==> src/rtl/channel_dma_if.sv <==
// Byte-stream (to/from channel) and byte-IO (to/from memory) bundle for channel_dma.
interface channel_dma_if;
   logic [7:0]  out_data;
   logic        out_valid;
   logic        out_ready;
   logic [7:0]  in_data;
   logic        in_valid;
   logic        in_ready;
   logic        io_start;
   logic        io_write;
   logic [31:0] io_addr;
   logic [7:0]  io_data_write;
   logic        io_busy;
   logic        io_done;
   logic [7:0]  io_data_read;

   modport master (
      output out_data, out_valid, in_ready, io_start, io_write, io_addr, io_data_write,
      input  out_ready, in_data, in_valid, io_busy, io_done, io_data_read
   );

   modport slave (
      input  out_data, out_valid, in_ready, io_start, io_write, io_addr, io_data_write,
      output out_ready, in_data, in_valid, io_busy, io_done, io_data_read
   );
endinterface

==> src/rtl/channel_dma.sv <==
// Single-channel byte DMA: moves count bytes between a channel byte stream and a byte-IO
// memory port, one byte in flight at a time, with early stop from the channel.
module channel_dma (
   input  logic          clk,
   input  logic          reset,
   input  logic          start_strobe,
   input  logic          write,
   input  logic [31:0]   addr,
   input  logic [15:0]   count,
   input  logic          stop,
   output logic          busy,
   output logic          done_strobe,
   output logic [15:0]   res_count,
   channel_dma_if.master bus
);

   localparam logic [2:0] StIdle      = 3'd0;
   localparam logic [2:0] StFetch     = 3'd1;
   localparam logic [2:0] StFetchWait = 3'd2;
   localparam logic [2:0] StOffer     = 3'd3;
   localparam logic [2:0] StAccept    = 3'd4;
   localparam logic [2:0] StStore     = 3'd5;
   localparam logic [2:0] StStoreWait = 3'd6;
   localparam logic [2:0] StFinish    = 3'd7;

   logic [2:0]  state_q, state_d;
   logic [31:0] addr_q, addr_d, addr_inc;
   logic [15:0] remaining_q, remaining_d, remaining_dec;
   logic [7:0]  buffer_q, buffer_d;
   logic        stop_pending_q, stop_pending_d;

   assign addr_inc      = addr_q + 32'd1;
   assign remaining_dec = (remaining_q == 16'd0) ? 16'd0 : remaining_q - 16'd1;

   always_comb begin
      state_d        = state_q;
      addr_d         = addr_q;
      remaining_d    = remaining_q;
      buffer_d       = buffer_q;
      stop_pending_d = stop_pending_q;
      case (state_q)
         StIdle: begin
            if (start_strobe) begin
               addr_d         = addr;
               remaining_d    = count;
               stop_pending_d = 1'b0;
               if (count == 16'd0) begin
                  state_d = StFinish;
               end else if (write) begin
                  state_d = StAccept;
               end else begin
                  state_d = StFetch;
               end
            end
         end
         StFetch: begin
            if (!bus.io_busy) state_d = StFetchWait;
         end
         StFetchWait: begin
            if (bus.io_done) begin
               buffer_d = bus.io_data_read;
               state_d  = StOffer;
            end
         end
         StOffer: begin
            // A handshake in the stop cycle still counts the byte.
            if (bus.out_ready) begin
               addr_d      = addr_inc;
               remaining_d = remaining_dec;
               state_d     = (remaining_dec == 16'd0 || stop) ? StFinish : StFetch;
            end else if (stop) begin
               state_d = StFinish;
            end
         end
         StAccept: begin
            // The byte only counts once stored, so a coincident stop is deferred.
            if (bus.in_valid) begin
               buffer_d       = bus.in_data;
               stop_pending_d = stop;
               state_d        = StStore;
            end else if (stop) begin
               state_d = StFinish;
            end
         end
         StStore: begin
            if (!bus.io_busy) state_d = StStoreWait;
         end
         StStoreWait: begin
            if (bus.io_done) begin
               addr_d      = addr_inc;
               remaining_d = remaining_dec;
               state_d     = (remaining_dec == 16'd0 || stop_pending_q) ? StFinish : StAccept;
            end
         end
         StFinish: state_d = StIdle;
         default:  state_d = StIdle;
      endcase
   end

   always_ff @(posedge clk) begin
      if (reset) begin
         state_q        <= StIdle;
         addr_q         <= 32'd0;
         remaining_q    <= 16'd0;
         buffer_q       <= 8'd0;
         stop_pending_q <= 1'b0;
      end else begin
         state_q        <= state_d;
         addr_q         <= addr_d;
         remaining_q    <= remaining_d;
         buffer_q       <= buffer_d;
         stop_pending_q <= stop_pending_d;
      end
   end

   // remaining is frozen from FINISH until the next accepted start, so it doubles as res_count.
   assign busy              = (state_q != StIdle);
   assign done_strobe       = (state_q == StFinish);
   assign res_count         = remaining_q;
   assign bus.out_valid     = (state_q == StOffer);
   assign bus.out_data      = buffer_q;
   assign bus.in_ready      = (state_q == StAccept);
   assign bus.io_start      = ((state_q == StFetch) || (state_q == StStore)) && !bus.io_busy;
   assign bus.io_write      = (state_q == StStore);
   assign bus.io_addr       = addr_q;
   assign bus.io_data_write = buffer_q;

endmodule

==> src/flat_wrapper.sv <==
// flat-port wrapper written by rule: the top's interface ports become plain ports
module channel_dma_flat 
  (clk, reset, start_strobe, write, addr, count, stop, busy, done_strobe, res_count, bus_out_data, bus_out_valid, bus_in_ready, bus_io_start, bus_io_write, bus_io_addr, bus_io_data_write, bus_out_ready, bus_in_data, bus_in_valid, bus_io_busy, bus_io_done, bus_io_data_read);
  channel_dma_if bus_i ();
  input  logic clk;
  input  logic reset;
  input  logic start_strobe;
  input  logic write;
  input  logic [31:0] addr;
  input  logic [15:0] count;
  input  logic stop;
  output logic busy;
  output logic done_strobe;
  output logic [15:0] res_count;
  output wire logic [$bits(bus_i.out_data)-1:0] bus_out_data;
  output wire logic [$bits(bus_i.out_valid)-1:0] bus_out_valid;
  output wire logic [$bits(bus_i.in_ready)-1:0] bus_in_ready;
  output wire logic [$bits(bus_i.io_start)-1:0] bus_io_start;
  output wire logic [$bits(bus_i.io_write)-1:0] bus_io_write;
  output wire logic [$bits(bus_i.io_addr)-1:0] bus_io_addr;
  output wire logic [$bits(bus_i.io_data_write)-1:0] bus_io_data_write;
  input wire logic [$bits(bus_i.out_ready)-1:0] bus_out_ready;
  input wire logic [$bits(bus_i.in_data)-1:0] bus_in_data;
  input wire logic [$bits(bus_i.in_valid)-1:0] bus_in_valid;
  input wire logic [$bits(bus_i.io_busy)-1:0] bus_io_busy;
  input wire logic [$bits(bus_i.io_done)-1:0] bus_io_done;
  input wire logic [$bits(bus_i.io_data_read)-1:0] bus_io_data_read;
  assign bus_out_data = bus_i.out_data;
  assign bus_out_valid = bus_i.out_valid;
  assign bus_in_ready = bus_i.in_ready;
  assign bus_io_start = bus_i.io_start;
  assign bus_io_write = bus_i.io_write;
  assign bus_io_addr = bus_i.io_addr;
  assign bus_io_data_write = bus_i.io_data_write;
  assign bus_i.out_ready = bus_out_ready;
  assign bus_i.in_data = bus_in_data;
  assign bus_i.in_valid = bus_in_valid;
  assign bus_i.io_busy = bus_io_busy;
  assign bus_i.io_done = bus_io_done;
  assign bus_i.io_data_read = bus_io_data_read;
  channel_dma u_core (.clk(clk), .reset(reset), .start_strobe(start_strobe), .write(write), .addr(addr), .count(count), .stop(stop), .busy(busy), .done_strobe(done_strobe), .res_count(res_count), .bus(bus_i));
endmodule
==> config.mk <==
export PLATFORM = ihp-sg13g2
export DESIGN_NAME = channel_dma_flat
export DESIGN_NICKNAME = d
export VERILOG_FILES = /design/src/rtl/channel_dma_if.sv /design/src/rtl/channel_dma.sv /design/src/flat_wrapper.sv
export SDC_FILE = /design/constraint.sdc
export NUM_CORES = 1
export LEC_CHECK = 0
export ABC_AREA = 1
export BUFFER_PORTS_ARGS = -buffer_cell sg13g2_buf_4
export CORE_MARGIN = 20
export CORE_UTILIZATION = 57
export DETAILED_ROUTE_END_ITERATION = 8
export MAX_ROUTING_LAYER = Metal4
export PLACE_DENSITY = 0.86
export SYNTH_ARGS = -nofsm -noshare
export SYNTH_HDL_FRONTEND = slang
export SYNTH_SLANG_ARGS = --single-unit
==> constraint.sdc <==
create_clock -name clk -period 4.21 [get_ports clk]
set_input_delay 0.421 -clock clk [delete_from_list [all_inputs] [get_ports clk]]
set_output_delay 0.421 -clock clk [all_outputs]
set_load 0.03 [all_outputs]
==> metrics.txt, run 1 <==
RSZ-0062 raised after global routing=false; VDD IR max=5.00 mV; Total GRT Usage=15.5%; Port-buffer cells=142; status=finished, violations left; Layout area overhead=39.9%; largest family of logic cells by synthesized area=compound AO/OA/AOI/OAI gates; Non-Filler Instances=767; initial antenna violation count=0; vias in the first global route=4514; synthesis warning total=1; Final period util=74.0%; worst skew pair latency=330 ps; share of cells above drive strength 1=22.4%; R2R Path End=u_core.state_q[2]$_SDFFE_PP0P_; Final Setup Violations=0; Syn Area/Cell=13.2 um2; Routed Antenna Nets=0; post-CTS sizing=0; Max Clock Skew=2.71 ps; first-pass GRT wire length=29.9 mm; post-synth top area share=40.8%; DP Cell Count=746; Worst-Margin Slew=339 ps; io pins=143; TritonCTS Buffers=17; routed len/inst=24.9 um; clock slew at reported path FFs=30 ps; clk sinks=60; Post-Synthesis Cells=548; DPL Wire Length=15.5 mm; worst hold path class=in2reg; final global-route overflow total=0; post-CTS setup repair buffer count=0; post-synthesis mux area share=0%; Area after DPL=9670 um2; DRC=0; # Taps=0; Crit. End Element=register; #FFs+latches synth=60; register area share after synthesis=40.8%; routed wl Metal4=1.11 mm; Die Width=152 um; worst reg2reg setup slack=1100 ps; Finished Cell Area=10100 um2; Hold-fix buffers, CTS=0; Worst EP arrival=3320 ps; DR vias=4489; Pins Over Slew Limit=0; CTS tree=built; pins over their fanout limit=1; hold path depth=2; Post-synth top cells=85 x a21oi_1, 76 x nand2_1, 69 x o21ai_1; pin count of the biggest net entering global routing=17; reg2reg path depth=26; worst slack at placement=1270 ps; fin worst setup slack=1100 ps; Starting DRT DRC Count=265; 1st-pass router iterations=5; cell area after synthesis=7210 um2; worst path required time=4410 ps; routed wl Metal3=8.04 mm; die area=23200 um2; crit-path max FO=8; Final min period=3110 ps; clock buffer depth=2; DRT Wirelength=19.1 mm; most common cell in the netlist=a21oi_1; die height=152 um; final hold viol count=0; placer's final routability congestion estimate=0.745; failing checks=fanout limit; Leakage=214 nW; Hold Path Origin=reset; Rows=29; slew margin rel.=86.5%; Total Neg Setup Slack=0 ps; PD cells=326 nW/um2; post-synth top area cell=dfrbpq_1; critical path class=reg2reg; CTS H-tree lvls=4; FF-to-FF Start=u_core.res_count[0]$_SDFFE_PP0P_; compound-cell area share of the yosys netlist=25.4%; Initial Util=58.8%; Simple-Gate Fraction of Synth Area=22.3%; vias per inst=5.85; Synth cell types=29; FMAX=321 MHz; CP Launch Type=register; Primary FF master, synth=dfrbpq_1; Hold Path End=u_core.bus.io_addr[23]$_SDFFE_PP0P_; Root Driver=buf_4; wl on Metal2=9.97 mm; diode count=0; core area=12300 um2; Max Cap Violations=0; XOR/XNOR Fraction of Synth Area=3.02%; top cells by area, synth=dfrbpq_1 41%, a21oi_1 11%, o21ai_1 8.7%; final net count=838; Layout fillers=514
logic make-up (layout without fill, tap and decap cells):
| logic type | count (synthesis) | count (layout) |
|---|---|---|
| buf+inv | 95 | 255 |
| other cells | 1 | 60 |
| compound gates | 187 | 187 |
| xor+xnor | 15 | 15 |
| flops | 60 | 60 |
| simple gates | 190 | 190 |
sequential cells by signal, summed over array words and instances, names as in the netlist:
register	flops
u_core.res_count	16
u_core.bus.io_data_write	8
u_core.state_q	3
u_core.bus.io_addr	32
u_core.stop_pending_q	1
layout make-up:
cell class | count | area, um2 | area share (%)
clock buffers | 17 | 392 | 3.89
inverters | 53 | 292 | 2.90
flip-flops and latches | 60 | 2940 | 29.2
tie cells | 60 | 435 | 4.32
multi-input cells | 392 | 3650 | 36.3
repair buffers | 181 | 2340 | 23.3
clock inverters | 4 | 21.8 | 0.216
cells in the final DEF (no fill, tap or decap), types with 17 or more instances in the layout:
cell type  netlist  routed
nand2_1         76      76
a21oi_1         85      85
nand2b_1        17      17
nand3_1         18      18
tiehi            1      60
a21o_1          22      22
dfrbpq_1        60      60
buf_1           40      39
o21ai_1         69      69
buf_4            1     143
inv_1           51      55
nor2_1          28      28
power by group:
| group | switching, W | total (W) | internal (W) |
|---|---|---|---|
| sequential | 0.000162 | 0.00125 | 0.00108 |
| clock | 0.000168 | 0.000457 | 0.000288 |
| combinational | 0.000971 | 0.00158 | 0.000608 |
through the flow:
stage,total power [W],hold slack [ps],utilization (%)
after floorplan,0.00220,281,-
after global placement,0.00272,296,78.8
after detailed placement,0.00279,300,78.8
after CTS,0.00327,257,82.2
after global routing,0.00347,252,82.2
final,0.00328,266,82.2
layer usage:
metal | part of all wire (%) | vias to the layer above | track usage [%]
Metal1 | - | 2259 | -
Metal2 | 52 | 1991 | 30.1
Metal3 | 42 | 239 | 16.2
Metal4 | 5.8 | 0 | 0.0984
Metal5 | 0 | - | -
worst max-delay path, cell delays in order, from the launching register on:
cell	delay, ps
dfrbpq_1	220
nor2_2	110
nand3_1	150
nor2_1	120
nand2b_1	110
nor2_1	120
nand2b_1	150
nor2_1	120
nand2b_1	140
nor2_2	100
nand2b_1	120
nor2_2	110
nand2b_1	100
nor2_1	100
nand2_1	140
buf_1	180
inv_1	120
a21oi_1	60
inv_1	70
nand4_1	110
nor2_1	80
nand2_1	120
nand2_1	70
nand3_1	90
nand2_1	70
nor2b_1	50
nor2_1	50
how the worst max path moves through the flow:
stage	startpoint	end	slack (ps)	depth (start not counted)
6_report	u_core.res_count[0]$_SDFFE_PP0P_	u_core.state_q[2]$_SDFFE_PP0P_	1100	26
5_1_grt	u_core.res_count[0]$_SDFFE_PP0P_	u_core.state_q[1]$_SDFFE_PP0P_	790	26
4_1_cts	u_core.res_count[0]$_SDFFE_PP0P_	u_core.state_q[2]$_SDFFE_PP0P_	1200	26
3_5_place_dp	u_core.bus.io_addr[1]$_SDFFE_PP0P_	u_core.bus.io_addr[29]$_SDFFE_PP0P_	1270	14
3_3_place_gp	u_core.bus.io_addr[1]$_SDFFE_PP0P_	u_core.bus.io_addr[30]$_SDFFE_PP0P_	1510	14
2_1_floorplan	u_core.bus.io_addr[1]$_SDFFE_PP0P_	u_core.bus.io_addr[30]$_SDFFE_PP0P_	1770	14
(Power assumes the default switching activity.)
==> inputs of run 2 (changes only) <==
--- a/config.mk
+++ b/config.mk
@@ -8,10 +8,10 @@
 export ABC_AREA = 1
 export BUFFER_PORTS_ARGS = -buffer_cell sg13g2_buf_4
 export CORE_MARGIN = 20
-export CORE_UTILIZATION = 57
+export CORE_UTILIZATION = 53
 export DETAILED_ROUTE_END_ITERATION = 8
 export MAX_ROUTING_LAYER = Metal4
-export PLACE_DENSITY = 0.86
+export PLACE_DENSITY = 0.81
 export SYNTH_ARGS = -nofsm -noshare
 export SYNTH_HDL_FRONTEND = slang
 export SYNTH_SLANG_ARGS = --single-unit
==> constraint.sdc (replaced) <==
create_clock -name clk -period 3.1 [get_ports clk]
set_input_delay 0.31 -clock clk [delete_from_list [all_inputs] [get_ports clk]]
set_output_delay 0.31 -clock clk [all_outputs]
set_load 0.03 [all_outputs]
==> metrics.txt, run 2 (synthesized netlist as in run 1, its figures left out) <==
status=finished, violations left; failing checks=fanout limit; FMAX=358 MHz (+11%); reg2reg path depth=26 (unchanged); RSZ-0062 raised after global routing=false; Starting DRT DRC Count=294 (+11%); Area after DPL=9690 um2 (+0.23%); Hold Path Origin=addr[0]; Rows=30 (+3.4%); gr busiest metal=Metal2; GR Util Metal4=0.0757% (-0.023 points); die height=157 um (+2.7%); Final period util=90.2% (+16 points); vias per inst=5.70 (-2.5%); Clk pwr share=14.0% (about the same); crit-path max FO=6 (-2); Hold Path End=u_core.bus.io_addr[0]$_SDFFE_PP0P_; critical path class=reg2reg; logic gate share of total power=47.7% (-0.4 points); Worst EP arrival=3010 ps (-310 ps); Leakage=260 nW (+22%); worst path required time=3310 ps (-1100 ps); VDD IR max=6.24 mV (+25%); commonest non-fill, non-tap cell in the layout=buf_4; final global-route overflow total=0 (unchanged); Finished Cell Area=10100 um2 (+0.65%); final hold viol count=0 (unchanged); DR vias=4409 (-1.8%); share of cells above drive strength 1=22.9% (+0.47 points); clock buffer depth=2 (unchanged); # Taps=0 (unchanged); Top Family by Delay on Critical Path=simple AND/OR/NAND/NOR gates; Layout area overhead=40.8%; DPL Wire Length=14.9 mm (-4.2%); slew margin rel.=87.1% (+0.65 points); most frequent cells in the layout=143 x buf_4, 85 x a21oi_1, 74 x nand2_1; Total Neg Setup Slack=0 ps (unchanged); Hold-fix buffers, CTS=0 (unchanged); Sw Share=38.9% (-0.73 points); initial antenna violation count=0 (unchanged); pins over their fanout limit=1 (unchanged); CTS tree=built; TritonCTS Buffers=17 (unchanged); Final Setup Violations=0 (unchanged); first-pass GRT wire length=28.0 mm (-6.4%); worst skew pair latency=330 ps (about the same); Pins Over Slew Limit=0 (unchanged); crit-path max cell delay=220 ps (about the same); Crit. End Element=register; Port-buffer cells=142 (unchanged); worst reg2reg setup slack=310 ps (-790 ps); pin count of the biggest net entering global routing=17 (unchanged); DP Cell Count=749 (+0.40%); Switching Power=0.00172 W (+32%); 1st-pass router iterations=5 (unchanged); die area=24500 um2 (+5.5%); CP max-delay cell=dfrbpq_1; diode count=0 (unchanged); CTS H-tree lvls=4 (unchanged); routed len/inst=23.5 um (-5.7%); Max Cap Violations=0 (unchanged); placer's final routability congestion estimate=0.734 (-1.4%); Max Clock Skew=7.61 ps (+4.89 ps); critical path's most frequent cell=nor2_1; clock slew at reported path FFs=30 ps (about the same); final net count=844 (+0.72%); vias in the first global route=4372 (-3.1%); DRT Wirelength=18.2 mm (-4.9%); Root Driver=buf_4; Worst-Margin Slew=323 ps (-16.3 ps); Int Pwr=0.00270 W (+36%); Die Width=157 um (+2.7%); worst hold path class=in2reg; clk sinks=60 (unchanged); sequential power share=38.3% (+0.3 points); Metal3 Use GR=16.6% (+0.44 points); critical path buffer and inverter count=3 (unchanged); Design Power=0.00442 W (+35%); CP Launch Type=register; Final min period=2790 ps (-319 ps); max reg flops=32 (unchanged); core area=13200 um2 (+7.4%); DRC=0 (unchanged); Non-Filler Instances=773 (+0.78%); R2R Path End=u_core.state_q[2]$_SDFFE_PP0P_; FF-to-FF Start=u_core.res_count[0]$_SDFFE_PP0P_; GR Util Metal2=24.6% (-5.5 points); PD cells=435 nW/um2 (+34%); Routed Antenna Nets=0 (unchanged); hold path depth=3 (+1); Initial Util=54.7% (-4.1 points); io pins=143 (unchanged); Total GRT Usage=14.0% (-1.5 points)
==> run 2: worst register-to-register path, delay by kind of cell, from the launching register on <==
family | cells | stage delay (ps)
buffers and inverters | 3 | 290
AO/OA/AOI/OAI | 1 | 50
AND/OR/NAND/NOR | 22 | 2130
flip-flops | 1 | 220
==> run 2: per-layer routing <==
metal / vias up / share of wire (%) / routed length [um]
Metal5: - / 0 / 0
Metal4: 0 / 4.6 / 841
Metal3: 177 / 46 / 8270
Metal2: 1956 / 50 / 9060
Metal1: 2276 / - / -
==> run 2: timing repair <==
action                                  4_1_cts  5_1_grt
setup buffers                                 0        3
gates resized for setup                       0        3
endpoints found under the setup margin        0        5
==> run 2: final cells by class <==
type                    count  area [um2]
clock buffers              17         392
repair buffers            187        2390
flip-flops and latches     60        2940
fillers                   611        3030
clock inverters             4        21.8
multi-input cells         392        3670
tie cells                  60         435
inverters                  53         292
==> run 2: power groups by stage <==
| stage | Clock, W | Sequential [W] | Combinational (W) |
|---|---|---|---|
| floorplan | 0 | 0.00188 | 0.00110 |
| global placement | 0 | 0.00169 | 0.00202 |
| detailed placement | 0 | 0.00170 | 0.00207 |
| CTS | 0.000630 | 0.00169 | 0.00208 |
| global route | 0.000670 | 0.00172 | 0.00229 |
| finish | 0.000619 | 0.00169 | 0.00211 |
==> run 2: how the worst max path moves through the flow <==
stage | endpoint | depth (start not counted) | slack (ps) | startpoint
6_report | u_core.state_q[2]$_SDFFE_PP0P_ | 26 | 310 | u_core.res_count[0]$_SDFFE_PP0P_
5_1_grt | u_core.state_q[2]$_SDFFE_PP0P_ | 26 | 20 | u_core.res_count[1]$_SDFFE_PP0P_
3_5_place_dp | u_core.state_q[1]$_SDFFE_PP0P_ | 24 | 260 | u_core.res_count[0]$_SDFFE_PP0P_
3_3_place_gp | u_core.state_q[1]$_SDFFE_PP0P_ | 24 | 470 | u_core.res_count[0]$_SDFFE_PP0P_
2_1_floorplan | u_core.bus.io_addr[30]$_SDFFE_PP0P_ | 14 | 660 | u_core.bus.io_addr[1]$_SDFFE_PP0P_
4_1_cts | u_core.state_q[1]$_SDFFE_PP0P_ | 24 | 240 | u_core.res_count[0]$_SDFFE_PP0P_
==> run 2: metrics by stage <==
step | hold slack (ps) | setup WS, ps | utilization (%)
floorplan | 281 | 659 | -
global placement | 299 | 472 | 73.5
detailed placement | 297 | 263 | 73.5
CTS | 162 | 237 | 76.7
global route | 150 | 16.5 | 77.0
finish | 172 | 305 | 77.0
==> inputs of run 3 (changes only) <==
--- a/config.mk
+++ b/config.mk
@@ -5,10 +5,9 @@
 export SDC_FILE = /design/constraint.sdc
 export NUM_CORES = 1
 export LEC_CHECK = 0
-export ABC_AREA = 1
 export BUFFER_PORTS_ARGS = -buffer_cell sg13g2_buf_4
 export CORE_MARGIN = 20
-export CORE_UTILIZATION = 53
+export CORE_UTILIZATION = 54
 export DETAILED_ROUTE_END_ITERATION = 8
 export MAX_ROUTING_LAYER = Metal4
 export PLACE_DENSITY = 0.81
==> metrics.txt, run 3 <==
Crit. End Element=register; final net count=847 (+0.36%); Die Width=160 um (+2.3%); Primary FF master, synth=dfrbpq_1; Reg area=2940 um2 (unchanged); post-CTS sizing=0 (unchanged); cell area after synthesis=7800 um2 (+8.2%); logic gate share of total power=44.8% (-2.9 points); Worst-Margin Slew=421 ps (+98.0 ps); die height=160 um (+2.3%); first-pass GRT wire length=31.0 mm (+11%); multi-input logic area=4120 um2 (+12%); Root Driver=buf_4; share of cells above drive strength 1=21.3% (-1.6 points); final global-route overflow total=0 (unchanged); clock buffer depth=2 (unchanged); RSZ-0062 raised after global routing=false; Port-buffer cells=142 (unchanged); Post-synth top cells=72 x o21ai_1, 61 x nor2_1, 60 x dfrbpq_1; top cells by area, synth=dfrbpq_1 38%, o21ai_1 8.4%, nor2_1 5.7%; post-CTS setup repair buffer count=0 (unchanged); pin count of the biggest net entering global routing=17 (unchanged); post-synth top area share=37.7% (-3.1 points); critical path's most frequent cell=buf_1; Starting DRT DRC Count=282 (-4.1%); Layout area overhead=33.6%; failing checks=fanout limit; #FFs+latches synth=60 (unchanged); vias per inst=6.18 (+8.3%); Final Setup Violations=0 (unchanged); most frequent cells in the layout=143 x buf_4, 72 x o21ai_1, 61 x nor2_1; commonest non-fill, non-tap cell in the layout=buf_4; DRT Wirelength=19.7 mm (+8.2%); Worst EP arrival=2150 ps (-860 ps); Max Cap Violations=0 (unchanged); Pins Over Slew Limit=0 (unchanged); crit-path max cell delay=230 ps (about the same); vias in the first global route=4703 (+7.6%); max reg flops=32 (unchanged); initial antenna violation count=0 (unchanged); worst reg2reg setup slack=1150 ps (+850 ps); most common cell in the netlist=o21ai_1; status=finished, violations left; Design Power=0.00391 W (-12%); sequential power share=39.4% (+1.1 points); DR vias=4794 (+8.7%); Final period util=62.8% (-27 points); Int Pwr=0.00246 W (-8.6%); Syn Area/Cell=13.9 um2 (+5.3%); cell-by-cell trace of the critical path=buf_1 > nand3b_1 > nor2_1 > a21o_1 > buf_1 > buf_1 > buf_1 > buf_1 > nand3_1 > a21oi_1; Routed Antenna Nets=0 (unchanged); Initial Util=55.5% (+0.75 points); post-synth top area cell=dfrbpq_1; CP max-delay cell=dfrbpq_1; FMAX=513 MHz (+44%); core area=14100 um2 (+6.7%); final hold viol count=0 (unchanged); clk sinks=60 (unchanged); Max Clock Skew=2.86 ps (-4.75 ps); CTS tree=built; Layout fillers=667 (+9.2%); die area=25700 um2 (+4.6%); 1st-pass router iterations=5 (unchanged); Rows=31 (+3.3%); pins over their fanout limit=1 (unchanged); io pins=143 (unchanged); CP Launch Type=register; Leakage=305 nW (+17%); DRC=0 (unchanged); TritonCTS Buffers=17 (unchanged); slew margin rel.=83.2% (-3.9 points); critical path class=reg2reg; worst path required time=3300 ps (about the same); Total GRT Usage=14.4% (+0.40 points); # Taps=0 (unchanged); diode count=0 (unchanged); clock slew at reported path FFs=30 ps (about the same); crit-path max FO=8 (+2); register area share after synthesis=37.7% (-3.1 points); routed len/inst=25.4 um (+7.8%); placer's final routability congestion estimate=0.696 (-5.2%); Post-Synthesis Cells=563 (+2.7%); worst hold path class=in2reg; worst skew pair latency=330 ps (about the same); Final min period=1950 ps (-847 ps); Synth cell types=35 (+21%); Total Neg Setup Slack=0 ps (unchanged); Switching Power=0.00144 W (-16%); Sw Share=36.9% (-2.0 points); VDD IR max=6.40 mV (+2.5%); DPL Wire Length=16.1 mm (+8.0%); PD cells=375 nW/um2 (-14%); CTS H-tree lvls=4 (unchanged); Hold-fix buffers, CTS=0 (unchanged); Clk pwr share=15.8% (+1.8 points); synthesis warning total=1 (unchanged)
-- run 3: cell types whose count changed after synthesis, sizes merged, moves of 19 or more --
| cell | previous run | this run |
|---|---|---|
| nor3 | 15 | 34 |
| a21oi | 86 | 48 |
| inv | 53 | 19 |
| a22oi | 2 | 25 |
| nor2 | 31 | 62 |
| nand2 | 78 | 37 |
-- run 3: logic make-up after synthesis --
group	count (synthesis)	share of synthesized area [%]
AND/OR/NAND/NOR	247	28.8
other	1	0.0931
AO/OA/AOI/OAI	167	21.2
XOR/XNOR	2	0.372
buffers and inverters	76	9.45
multiplexers	10	2.33
flip-flops	60	37.7
-- run 3: critical path: cells and delay by family, from the launching register on --
family / cells / cell delay, ps
compound gates: 2 / 270
buf+inv: 5 / 910
flops: 1 / 230
simple gates: 3 / 430
-- run 3: layer usage --
metal | up-vias | routed length [um] | GRT usage (%)
Metal2 | 2164 | 9820 | 26.5
Metal1 | 2407 | - | -
Metal3 | 223 | 8600 | 16.0
Metal5 | - | 0 | -
Metal4 | 0 | 1260 | 0.282
-- run 3: power by group through the flow --
| stage | clock network [W] | logic, W | registers, W |
|---|---|---|---|
| 2_1_floorplan | 0 | 0.00108 | 0.00165 |
| 3_3_place_gp | 0 | 0.00169 | 0.00153 |
| 3_5_place_dp | 0 | 0.00173 | 0.00155 |
| 4_1_cts | 0.000628 | 0.00174 | 0.00154 |
| 5_1_grt | 0.000668 | 0.00191 | 0.00156 |
| 6_report | 0.000619 | 0.00175 | 0.00154 |
-- run 3: path summary, 6_finish.rpt --
path / end / start / cells past startpoint
setup / recovery: u_core.bus.io_addr[0]$_SDFFE_PP0P_ / u_core.state_q[2]$_SDFFE_PP0P_ / 10
hold / removal: u_core.res_count[1]$_SDFFE_PP0P_ / count[1] / 3
setup reg to reg: u_core.bus.io_addr[0]$_SDFFE_PP0P_ / u_core.state_q[2]$_SDFFE_PP0P_ / 10
hold reg to reg: u_core.bus.io_addr[16]$_SDFFE_PP0P_ / u_core.bus.io_addr[16]$_SDFFE_PP0P_ / 2
-- run 3: through the flow --
stage | cells | cell area (um2) | worst slack (ps) | utilization, % | hold slack (ps)
detailed placement | 755 | 10000 | 1210 | 71.1 | 303
finish | 776 | 10400 | 1150 | 74.1 | 164
global route | 776 | 10400 | 1050 | 74.1 | 141
floorplan | 622 | 8230 | 1560 | - | 291
CTS | 776 | 10400 | 1190 | 74.1 | 158
global placement | 755 | 10000 | 1320 | 71.1 | 299
-- run 3: cell type report --
class                   count  share of cell area, %
inverters                  19                  0.993
clock inverters             4                  0.209
repair buffers            190                   23.1
flip-flops and latches     60                   28.2
tie cells                  60                   4.18
clock buffers              17                   3.76
multi-input cells         426                   39.5
